`config.mk`:
```
export PLATFORM = ihp-sg13g2
export DESIGN_NAME = load_store_unit
export DESIGN_NICKNAME = d
export VERILOG_FILES = /design/src/rtl/load_store_unit.sv
export SDC_FILE = /design/constraint.sdc
export NUM_CORES = 1
export LEC_CHECK = 0
export CORE_AREA = 18 18 116 192
export DETAILED_ROUTE_END_ITERATION = 12
export DIE_AREA = 0 0 134 210
export DONT_BUFFER_PORTS = 1
export PLACE_DENSITY = 0.71
export SLEW_MARGIN = 20
export SYNTH_ARGS = -nofsm -noshare
export SYNTH_HDL_FRONTEND = slang
export SYNTH_SLANG_ARGS = --single-unit
```
`constraint.sdc`:
```
create_clock -name i_clk -period 1.5 [get_ports i_clk]
set_input_delay 0.3 -clock i_clk [delete_from_list [all_inputs] [get_ports i_clk]]
set_output_delay 0.3 -clock i_clk [all_outputs]
set_load 0.005 [all_outputs]
```
`src/rtl/load_store_unit.sv`:
```
// load_store_unit
//   Initiator between the execute stage and a byte-lane data memory. Takes
//   one load/store at a time (valid/ready), checks alignment, drives one
//   memory access, then returns a formatted load result plus an error flag.
//
//   Optional build macro: MISALIGNED_SPLIT_EN
//     When defined, misaligned loads (word at addr[1:0]!=0, half at
//     addr[1:0]==3) are served as two aligned word reads that are merged.
//     When undefined, every misaligned request returns an error.
//
//   Ports
//     i_clk, i_reset          clock, synchronous active-high reset
//     i_req_*, o_req_ready    request from execute (addr, wdata, we, size, signed)
//     o_resp_*, i_resp_ready  response to writeback (rdata, err)
//     o_mem_*                 address / write data / write mask / read mask
//     i_mem_*                 read data (cycle after address) and error flags
module load_store_unit #(
  parameter int ADDR_W = 32,
  parameter int DATA_W = 32
) (
  input  logic              i_clk,
  input  logic              i_reset,
  input  logic              i_req_valid,
  output logic              o_req_ready,
  input  logic [ADDR_W-1:0] i_req_addr,
  input  logic [DATA_W-1:0] i_req_wdata,
  input  logic              i_req_we,
  input  logic [1:0]        i_req_size,
  input  logic              i_req_signed,
  output logic              o_resp_valid,
  input  logic              i_resp_ready,
  output logic [DATA_W-1:0] o_resp_rdata,
  output logic              o_resp_err,
  output logic [ADDR_W-1:0] o_mem_address,
  output logic [DATA_W-1:0] o_mem_wr_data,
  output logic [1:0]        o_mem_wr_mask,
  output logic [2:0]        o_mem_rd_mask,
  input  logic [DATA_W-1:0] i_mem_rd_data,
  input  logic              i_mem_err_misaligned,
  input  logic              i_mem_err_invalid_rd_mask
);

  localparam logic [1:0] WM_N = 2'd0, WM_B = 2'd1, WM_H = 2'd2, WM_W = 2'd3;
  localparam logic [2:0] RM_W = 3'd0, RM_HZ = 3'd1, RM_BZ = 3'd2,
                         RM_HE = 3'd3, RM_BE = 3'd4, RM_XX = 3'd5;

  typedef enum logic [2:0] {
    S_IDLE, S_ACCESS, S_LATCH, S_RESP, S_ERR_RESP
`ifdef MISALIGNED_SPLIT_EN
    , S_ACC_LO, S_ACC_HI
`endif
  } state_t;

  function automatic logic [2:0] load_rd_mask(input logic [1:0] size, input logic sgn);
    case (size)
      2'd0:    load_rd_mask = sgn ? RM_BE : RM_BZ;
      2'd1:    load_rd_mask = sgn ? RM_HE : RM_HZ;
      default: load_rd_mask = RM_W;
    endcase
  endfunction

  function automatic logic [1:0] store_wr_mask(input logic [1:0] size);
    case (size)
      2'd0:    store_wr_mask = WM_B;
      2'd1:    store_wr_mask = WM_H;
      default: store_wr_mask = WM_W;
    endcase
  endfunction

  // The registered request address and store data live directly in the
  // memory-facing output registers; only the load/store flag is kept apart.
  state_t              state_q, state_d;
  logic                req_ready_q, req_ready_d;
  logic                resp_valid_q, resp_valid_d;
  logic [DATA_W-1:0]   resp_rdata_q, resp_rdata_d;
  logic                resp_err_q, resp_err_d;
  logic [ADDR_W-1:0]   mem_addr_q, mem_addr_d;
  logic [DATA_W-1:0]   mem_wdata_q, mem_wdata_d;
  logic [1:0]          mem_wr_mask_q, mem_wr_mask_d;
  logic [2:0]          mem_rd_mask_q, mem_rd_mask_d;
  logic                we_q, we_d;

  logic req_misaligned, req_illegal, req_err, mem_err;

  assign req_misaligned = ((i_req_size == 2'd1) && i_req_addr[0]) ||
                          ((i_req_size == 2'd2) && (i_req_addr[1:0] != 2'b00));
  assign req_illegal    = (i_req_size == 2'd3);
  assign mem_err        = i_mem_err_misaligned | i_mem_err_invalid_rd_mask;

`ifdef MISALIGNED_SPLIT_EN
  logic              req_split, req_half_odd_load;
  logic              split_q, split_d;
  logic [1:0]        off_q, off_d;
  logic [1:0]        size_q, size_d;
  logic              signed_q, signed_d;
  logic [DATA_W-1:0] lo_q, lo_d;
  logic [DATA_W-1:0] merge_shift, merge_data;

  assign req_split = !i_req_we &&
                     (((i_req_size == 2'd2) && (i_req_addr[1:0] != 2'b00)) ||
                      ((i_req_size == 2'd1) && (i_req_addr[1:0] == 2'b11)));
  // A half load at offset 1 stays inside one word, so it goes to memory as-is.
  assign req_half_odd_load = !i_req_we && (i_req_size == 2'd1) && (i_req_addr[1:0] == 2'b01);
  assign req_err = req_illegal | (req_misaligned & ~req_split & ~req_half_odd_load);

  // High word arrives on i_mem_rd_data during LATCH; low word was captured in ACC_HI.
  always_comb begin
    merge_shift = DATA_W'({i_mem_rd_data, lo_q} >> {off_q, 3'b000});
    if (size_q == 2'd1)
      merge_data = signed_q ? {{(DATA_W-16){merge_shift[15]}}, merge_shift[15:0]}
                            : {{(DATA_W-16){1'b0}}, merge_shift[15:0]};
    else
      merge_data = merge_shift;
  end
`else
  assign req_err = req_illegal | req_misaligned;
`endif

  always_comb begin
    state_d       = state_q;
    resp_rdata_d  = resp_rdata_q;
    resp_err_d    = resp_err_q;
    mem_addr_d    = mem_addr_q;
    mem_wdata_d   = mem_wdata_q;
    mem_wr_mask_d = WM_N;
    mem_rd_mask_d = RM_XX;
    we_d          = we_q;
`ifdef MISALIGNED_SPLIT_EN
    split_d  = split_q;
    off_d    = off_q;
    size_d   = size_q;
    signed_d = signed_q;
    lo_d     = lo_q;
`endif
    case (state_q)
      S_IDLE: begin
        if (i_req_valid) begin
          we_d = i_req_we;
`ifdef MISALIGNED_SPLIT_EN
          split_d  = req_split;
          off_d    = i_req_addr[1:0];
          size_d   = i_req_size;
          signed_d = i_req_signed;
`endif
          if (req_err) begin
            state_d      = S_ERR_RESP;
            resp_rdata_d = '0;
            resp_err_d   = 1'b1;
          end
`ifdef MISALIGNED_SPLIT_EN
          else if (req_split) begin
            state_d       = S_ACC_LO;
            mem_addr_d    = {i_req_addr[ADDR_W-1:2], 2'b00};
            mem_rd_mask_d = RM_W;
          end
`endif
          else begin
            state_d    = S_ACCESS;
            mem_addr_d = i_req_addr;
            if (i_req_we) begin
              mem_wr_mask_d = store_wr_mask(i_req_size);
              mem_wdata_d   = i_req_wdata;
            end else begin
              mem_rd_mask_d = load_rd_mask(i_req_size, i_req_signed);
            end
          end
        end
      end
      S_ACCESS: state_d = S_LATCH;
`ifdef MISALIGNED_SPLIT_EN
      S_ACC_LO: begin
        state_d       = S_ACC_HI;
        mem_addr_d    = mem_addr_q + ADDR_W'(4);  // wraps modulo 2^ADDR_W
        mem_rd_mask_d = RM_W;
      end
      S_ACC_HI: begin
        state_d    = S_LATCH;
        lo_d       = i_mem_rd_data;
        resp_err_d = mem_err;
      end
`endif
      S_LATCH: begin
        state_d      = S_RESP;
        resp_rdata_d = we_q ? '0 : i_mem_rd_data;
        resp_err_d   = mem_err;
`ifdef MISALIGNED_SPLIT_EN
        if (split_q) begin
          resp_rdata_d = merge_data;
          resp_err_d   = resp_err_q | mem_err;
        end
`endif
      end
      S_RESP, S_ERR_RESP: if (i_resp_ready) state_d = S_IDLE;
      default: state_d = S_IDLE;
    endcase
    req_ready_d  = (state_d == S_IDLE);
    resp_valid_d = (state_d == S_RESP) || (state_d == S_ERR_RESP);
  end

  always_ff @(posedge i_clk) begin
    if (i_reset) begin
      state_q       <= S_IDLE;
      req_ready_q   <= 1'b1;
      resp_valid_q  <= 1'b0;
      resp_rdata_q  <= '0;
      resp_err_q    <= 1'b0;
      mem_addr_q    <= '0;
      mem_wdata_q   <= '0;
      mem_wr_mask_q <= WM_N;
      mem_rd_mask_q <= RM_XX;
      we_q          <= 1'b0;
`ifdef MISALIGNED_SPLIT_EN
      split_q  <= 1'b0;
      off_q    <= 2'b00;
      size_q   <= 2'b00;
      signed_q <= 1'b0;
      lo_q     <= '0;
`endif
    end else begin
      state_q       <= state_d;
      req_ready_q   <= req_ready_d;
      resp_valid_q  <= resp_valid_d;
      resp_rdata_q  <= resp_rdata_d;
      resp_err_q    <= resp_err_d;
      mem_addr_q    <= mem_addr_d;
      mem_wdata_q   <= mem_wdata_d;
      mem_wr_mask_q <= mem_wr_mask_d;
      mem_rd_mask_q <= mem_rd_mask_d;
      we_q          <= we_d;
`ifdef MISALIGNED_SPLIT_EN
      split_q  <= split_d;
      off_q    <= off_d;
      size_q   <= size_d;
      signed_q <= signed_d;
      lo_q     <= lo_d;
`endif
    end
  end

  assign o_req_ready   = req_ready_q;
  assign o_resp_valid  = resp_valid_q;
  assign o_resp_rdata  = resp_rdata_q;
  assign o_resp_err    = resp_err_q;
  assign o_mem_address = mem_addr_q;
  assign o_mem_wr_data = mem_wdata_q;
  // A store whose ACCESS cycle coincides with reset must not commit: the
  // memory samples the mask on the same edge that applies the reset.
  assign o_mem_wr_mask = i_reset ? WM_N : mem_wr_mask_q;
  assign o_mem_rd_mask = mem_rd_mask_q;

endmodule

```
==> results of run 1 <==
## what timing repair did
action | CTS | global route
setup buffers | 0 | 0
endpoints found under the setup margin | 0 | 8
gates resized for setup | 0 | 1
## routing by layer
metal | part of all wire | vias to the layer above | track usage
Metal5 | 0.0030 | - | 0
Metal4 | 0.0076 | 4 | 0
Metal3 | 0.46 | 44 | 0.136
Metal2 | 0.52 | 1407 | 0.207
Metal1 | - | 1767 | -
## path summary, 6_finish.rpt
path                                             from                              to  slack (ns)  cells past startpoint
worst max-delay path            state_q[0]$_SDFF_PP0_  o_mem_address[24]$_SDFFE_PP0P_        0.16                      8
worst min-delay path                          i_reset         o_resp_valid$_SDFF_PP0_        0.07                      1
worst min register to register      we_q$_SDFFE_PP0P_               we_q$_SDFFE_PP0P_        0.30                      2
worst max register to register  state_q[0]$_SDFF_PP0_  o_mem_address[24]$_SDFFE_PP0P_        0.16                      8
## power by group through the flow
stage	clock network, mW	logic, mW	registers [mW]
finish	2.39	0.362	4.15
global route	2.53	0.399	4.16
CTS	2.43	0.357	4.15
detailed placement	0	0.355	4.19
global placement	0	0.341	4.19
floorplan	0	0.396	4.15
## metrics by stage
| stage | hold WS [ns] | area [sq um] | std cells |
|---|---|---|---|
| 2_1_floorplan | 0.284 | 10100 | 588 |
| 3_3_place_gp | 0.300 | 9800 | 582 |
| 3_5_place_dp | 0.301 | 9810 | 583 |
| 4_1_cts | 0.0762 | 10600 | 604 |
| 5_1_grt | 0.0785 | 10600 | 604 |
| 6_report | 0.0675 | 10600 | 604 |
## registers in the layout (all words and copies together), names as in the netlist
name           cells
o_resp_err         1
o_resp_rdata      32
state_q            3
we_q               1
o_req_ready        1
mem_wr_mask_q      2
o_mem_address     32
o_resp_valid       1
o_mem_rd_mask      3
o_mem_wr_data     32
## synth_stat cells (all sizes together), types with 4 or more instances
| cell type | count | area share |
|---|---|---|
| dfrbpq | 108 | 0.57 |
| o21ai | 34 | 0.033 |
| buf | 33 | 0.055 |
| inv | 34 | 0.020 |
| mux2 | 64 | 0.12 |
| nand2b | 4 | 0.0039 |
| nor2b | 131 | 0.13 |
| nand2 | 35 | 0.027 |
| a21oi | 7 | 0.0068 |
| nor3 | 4 | 0.0047 |
| nor2 | 11 | 0.0089 |
## logic make-up (layout without fill, tap and decap cells)
family                 count (synthesis)  count (layout)  share of synthesized area
AO/OA/AOI/OAI                         44              44                     0.0444
buffers and inverters                 67              83                     0.0751
multiplexers                          64              64                      0.125
other                                  1             108                   0.000778
flip-flops                           108             108                      0.567
XOR/XNOR                               1               1                    0.00156
AND/OR/NAND/NOR                      196             196                      0.186
## final cells by class
type	instances	area (sq um)
multi-input combinational	305	3330
timing repair buffer	28	221
clock inverter	4	21.8
clock buffer	17	749
inverter	34	185
tie	108	784
fill	802	5990
sequential	108	5290
==> impl_metrics.tcl, run 1 <==
set metrics [dict create \
    syn_avg_cell_area_sq_um 19.4 \
    h-tree-depth 4 \
    grt_setup_unrepaired "false" \
    drv_cap 0 \
    place_ws_ns 0.0801 \
    tap_cells 0 \
    fmax_mhz 749 \
    cts_root_buffer "buf_8" \
    clkTransAtPathRegs_ns 0.03 \
    die_h_um 210 \
    rows 45 \
    ys.flop_type "dfrbpq_1" \
    timing_hold_violations_final 0 \
    cts_buffers 17 \
    core-area_sq_um 16600 \
    grt_use_total 0.0842 \
    worst-path-buf-inv 4 \
    netlist_area_sq_um 9330 \
    dp_hpwl_um 14100 \
    p_int_mw 5.88 \
    tritoncts "built" \
    layout-drive-gt1-share 0.0480 \
    cts.sinks 108 \
    dr_wl_metal4_um 131 \
    io_pins 210 \
    ys_seq_area_frac 0.567 \
    routed_wl_um 17300 \
    path_cells "nor3_2, nand2_1, buf_1, nor2_1, buf_4, buf_2, buf_2, mux2_1" \
    period_needed_ns 1.34 \
    cp-start-kind "flip-flop" \
    area_growth_pct 13.4 \
    drt-metal2-wl_um 9080 \
    pwr-share-comb 0.052 \
    yosysUniqueCellTypes 29 \
    grt_overflow 0 \
    final_cell_mix "nor2b_1, dfrbpq_1, tiehi, mux2_1, inv_1" \
    cpMaxStageDelayCell "dfrbpq_1" \
    drc 0 \
    violations "max-fanout violations" \
    antenna_cells 0 \
    status "finished, violations left" \
    postRouteAntennaNets 0 \
    setup_viol 0 \
    fin_util 0.638 \
    start_util 0.563 \
    cpLargestDelayFamily "buffers and inverters" \
    hold_class "primary input to flip-flop" \
    grt_pass1_wl_um 25800 \
    finalWorstSetupSlack_ns 0.165 \
    cpMostUsedCell "buf_2" \
    antenna_found_initial 0 \
    drt_iter0_markers 164 \
    grt_pass1_vias 3426 \
    ctsHoldBuffers 0 \
    p_total_mw 6.90 \
    ys_ff_latch 108 \
    relSlewSlack 0.828 \
    skew_ns 0.00438 \
    yosysWarningCount 1 \
    die_w_um 134 \
    wire_per_inst_um 28.6 \
    p_sw_frac 0.148 \
    cellPowerDensity_nw_per_um2 652 \
    nets 708 \
    clk_latency_ns 0.30 \
    seq_power_share 0.602 \
    io_buffers 0 \
    fin_tns_setup_ns 0 \
    netlist_instances 481 \
    worstPathRequired_ns 1.67 \
    worstMarginPinSlew_ns 0.432 \
    cts_buffer_depth 2 \
    avgViaCountPerCell 5.33 \
    drv_fanout 1 \
    dr_wl_metal3_um 8040 \
    worstPathMaxFanout 8 \
    crit_arrival_ns 1.51 \
    max-vdd-ir-drop_mv 4.70 \
    power_leakage_nw 436 \
    dr.pass1.iters 4 \
    crit_type "flip-flop to flip-flop" \
    final_common_cell "nor2b_1" \
    slew_violations 0 \
    globalplace.congestion 0.561 \
    p_switching_mw 1.02 \
    clockPowerShare 0.346 \
    design.die.area_sq_um 28100 \
    fin_crit_sh 0.890 \
    grt_max_degree 143 \
    route.vias.total 3222 \
    endpoint_kind "flip-flop" \
    slowest_delay_ns 0.24 \
]
No activity file was read; power rests on OpenSTA's default activity.
==> run 2: changes to the inputs <==
--- a/config.mk
+++ b/config.mk
@@ -6,10 +6,12 @@
 export NUM_CORES = 1
 export LEC_CHECK = 0
 export CORE_AREA = 18 18 116 192
+export CTS_BUF_LIST = sg13g2_buf_8
 export DETAILED_ROUTE_END_ITERATION = 12
 export DIE_AREA = 0 0 134 210
 export DONT_BUFFER_PORTS = 1
 export PLACE_DENSITY = 0.71
+export REMOVE_ABC_BUFFERS = 1
 export SLEW_MARGIN = 20
 export SYNTH_ARGS = -nofsm -noshare
 export SYNTH_HDL_FRONTEND = slang
==> run 2 against run 1 <==
  * The flow still finishes with violations (max-fanout violations)
  * Core utilization down 1.8 points
  * Fmax is 0.68% higher
  * Worst setup slack improved by 0.0091 ns
  * Flip-flop and latch count is the same
  * Clock skew down 0.0013 ns
  * Hold slack improved by 0.071 ns
  * Critical path depth fell by 2
  * Die area is the same
==> impl_metrics.tcl, run 2 (same netlist as run 1, synthesis figures left out) <==
set metrics [dict create \
    final_common_cell "nor2b_1" \
    layout-drive-gt1-share 0.0585 \
    final_cell_mix "nor2b_1, dfrbpq_1, tiehi, mux2_1, inv_1" \
    place_ws_ns 0.176 \
    drv_cap 0 \
    drt_iter0_markers 178 \
    timing_hold_violations_final 0 \
    relSlewSlack 0.864 \
    fillers 846 \
    nets 702 \
    grt_setup_unrepaired "false" \
    dr.pass1.iters 4 \
    multi_input_area_sq_um 3330 \
    stdcell_count 598 \
    power_leakage_nw 442 \
    max-vdd-ir-drop_mv 4.73 \
    dp_cells 577 \
    fin_tns_setup_ns 0 \
    grt_pass1_wl_um 25000 \
    fmax_mhz 754 \
    ctsHoldBuffers 0 \
    grt_pass1_vias 3395 \
    start_util 0.563 \
    violations "max-fanout violations" \
    slowest_delay_ns 0.24 \
    cts_buffers 17 \
    drt-metal2-wl_um 8590 \
    wire_per_inst_um 28.3 \
    grt_use_total 0.0820 \
    cts.sinks 108 \
    rows 45 \
    dp_hpwl_um 14000 \
    dr_wl_metal3_um 8110 \
    die_w_um 134 \
    cts_buffer_depth 2 \
    cpMaxStageDelayCell "dfrbpq_1" \
    ctsResizeCount 0 \
    route.vias.total 3131 \
    drv_fanout 1 \
    hold_class "primary input to flip-flop" \
    cp-start-kind "flip-flop" \
    endpoint_kind "flip-flop" \
    crit_type "flip-flop to flip-flop" \
    finalWorstSetupSlack_ns 0.174 \
    setup_viol 0 \
    crit_arrival_ns 1.44 \
    cts_root_buffer "buf_8" \
    holdWs_ns 0.138 \
    routed_wl_um 16900 \
    regArea_sq_um 5290 \
    io_buffers 0 \
    design.die.area_sq_um 28100 \
    cpLargestDelayFamily "simple AND/OR/NAND/NOR gates" \
    globalplace.congestion 0.580 \
    period_needed_ns 1.33 \
    tap_cells 0 \
    core-area_sq_um 16600 \
    io_pins 210 \
    skew_ns 0.00305 \
    slew_violations 0 \
    grt_max_degree 143 \
    tritoncts "built" \
    antenna_cells 0 \
    fin_crit_sh 0.884 \
    die_h_um 210 \
    worstPathMaxFanout 8 \
    path_cells "nor3_2, nand2_1, nor2_1, buf_8, buf_2, mux2_1" \
    grt_overflow 0 \
    worstMarginPinSlew_ns 0.341 \
    worst-path-buf-inv 2 \
    timing.reg2reg.setup_slack_ns 0.17 \
    clk_latency_ns 0.23 \
    clkTransAtPathRegs_ns 0.03 \
    worstPathRequired_ns 1.61 \
    postCtsSetupBuffers 0 \
    avgViaCountPerCell 5.24 \
    h-tree-depth 4 \
    area_growth_pct 10.2 \
    antenna_found_initial 0 \
    cellPowerDensity_nw_per_um2 583 \
    drc 0 \
    status "finished, violations left" \
    postRouteAntennaNets 0 \
    dr_wl_metal4_um 202 \
]
==> run 2: stage by stage <==
stage,power (mW),cell area (sq um),util
floorplan,4.45,9590,-
global placement,4.54,9860,0.595
detailed placement,4.55,9860,0.595
CTS,6.04,10300,0.620
global route,6.19,10300,0.620
finish,5.99,10300,0.620
==> run 2: power by group <==
group	internal [mW]	switching, mW
Combinational	0.208	0.161
Clock	0.834	0.644
Sequential	4.07	0.0744
Total	5.11	0.880
==> run 2: worst paths after layout <==
kind / depth (start not counted) / end / startpoint
max: 6 / o_mem_address[18]$_SDFFE_PP0P_ / state_q[0]$_SDFF_PP0_
min: 1 / state_q[0]$_SDFF_PP0_ / i_reset
max reg2reg: 6 / o_mem_address[18]$_SDFFE_PP0P_ / state_q[0]$_SDFF_PP0_
min reg2reg: 2 / we_q$_SDFFE_PP0P_ / we_q$_SDFFE_PP0P_
==> run 2: metal layers <==
| metal | vias up | GRT usage | share of wire |
|---|---|---|---|
| Metal4 | 0 | 0.00293 | 0.012 |
| Metal3 | 20 | 0.137 | 0.48 |
| Metal1 | 1745 | - | - |
| Metal5 | - | 0 | 0 |
| Metal2 | 1366 | 0.194 | 0.51 |
==> run 2: area by class of cell <==
class	count	area share
Inverter	34	0.0180
Clock inverter	4	0.00212
Multi-Input combinational cell	305	0.324
Tie cell	108	0.0762
Timing Repair Buffer	22	0.0263
Clock buffer	17	0.0390
Sequential cell	108	0.515
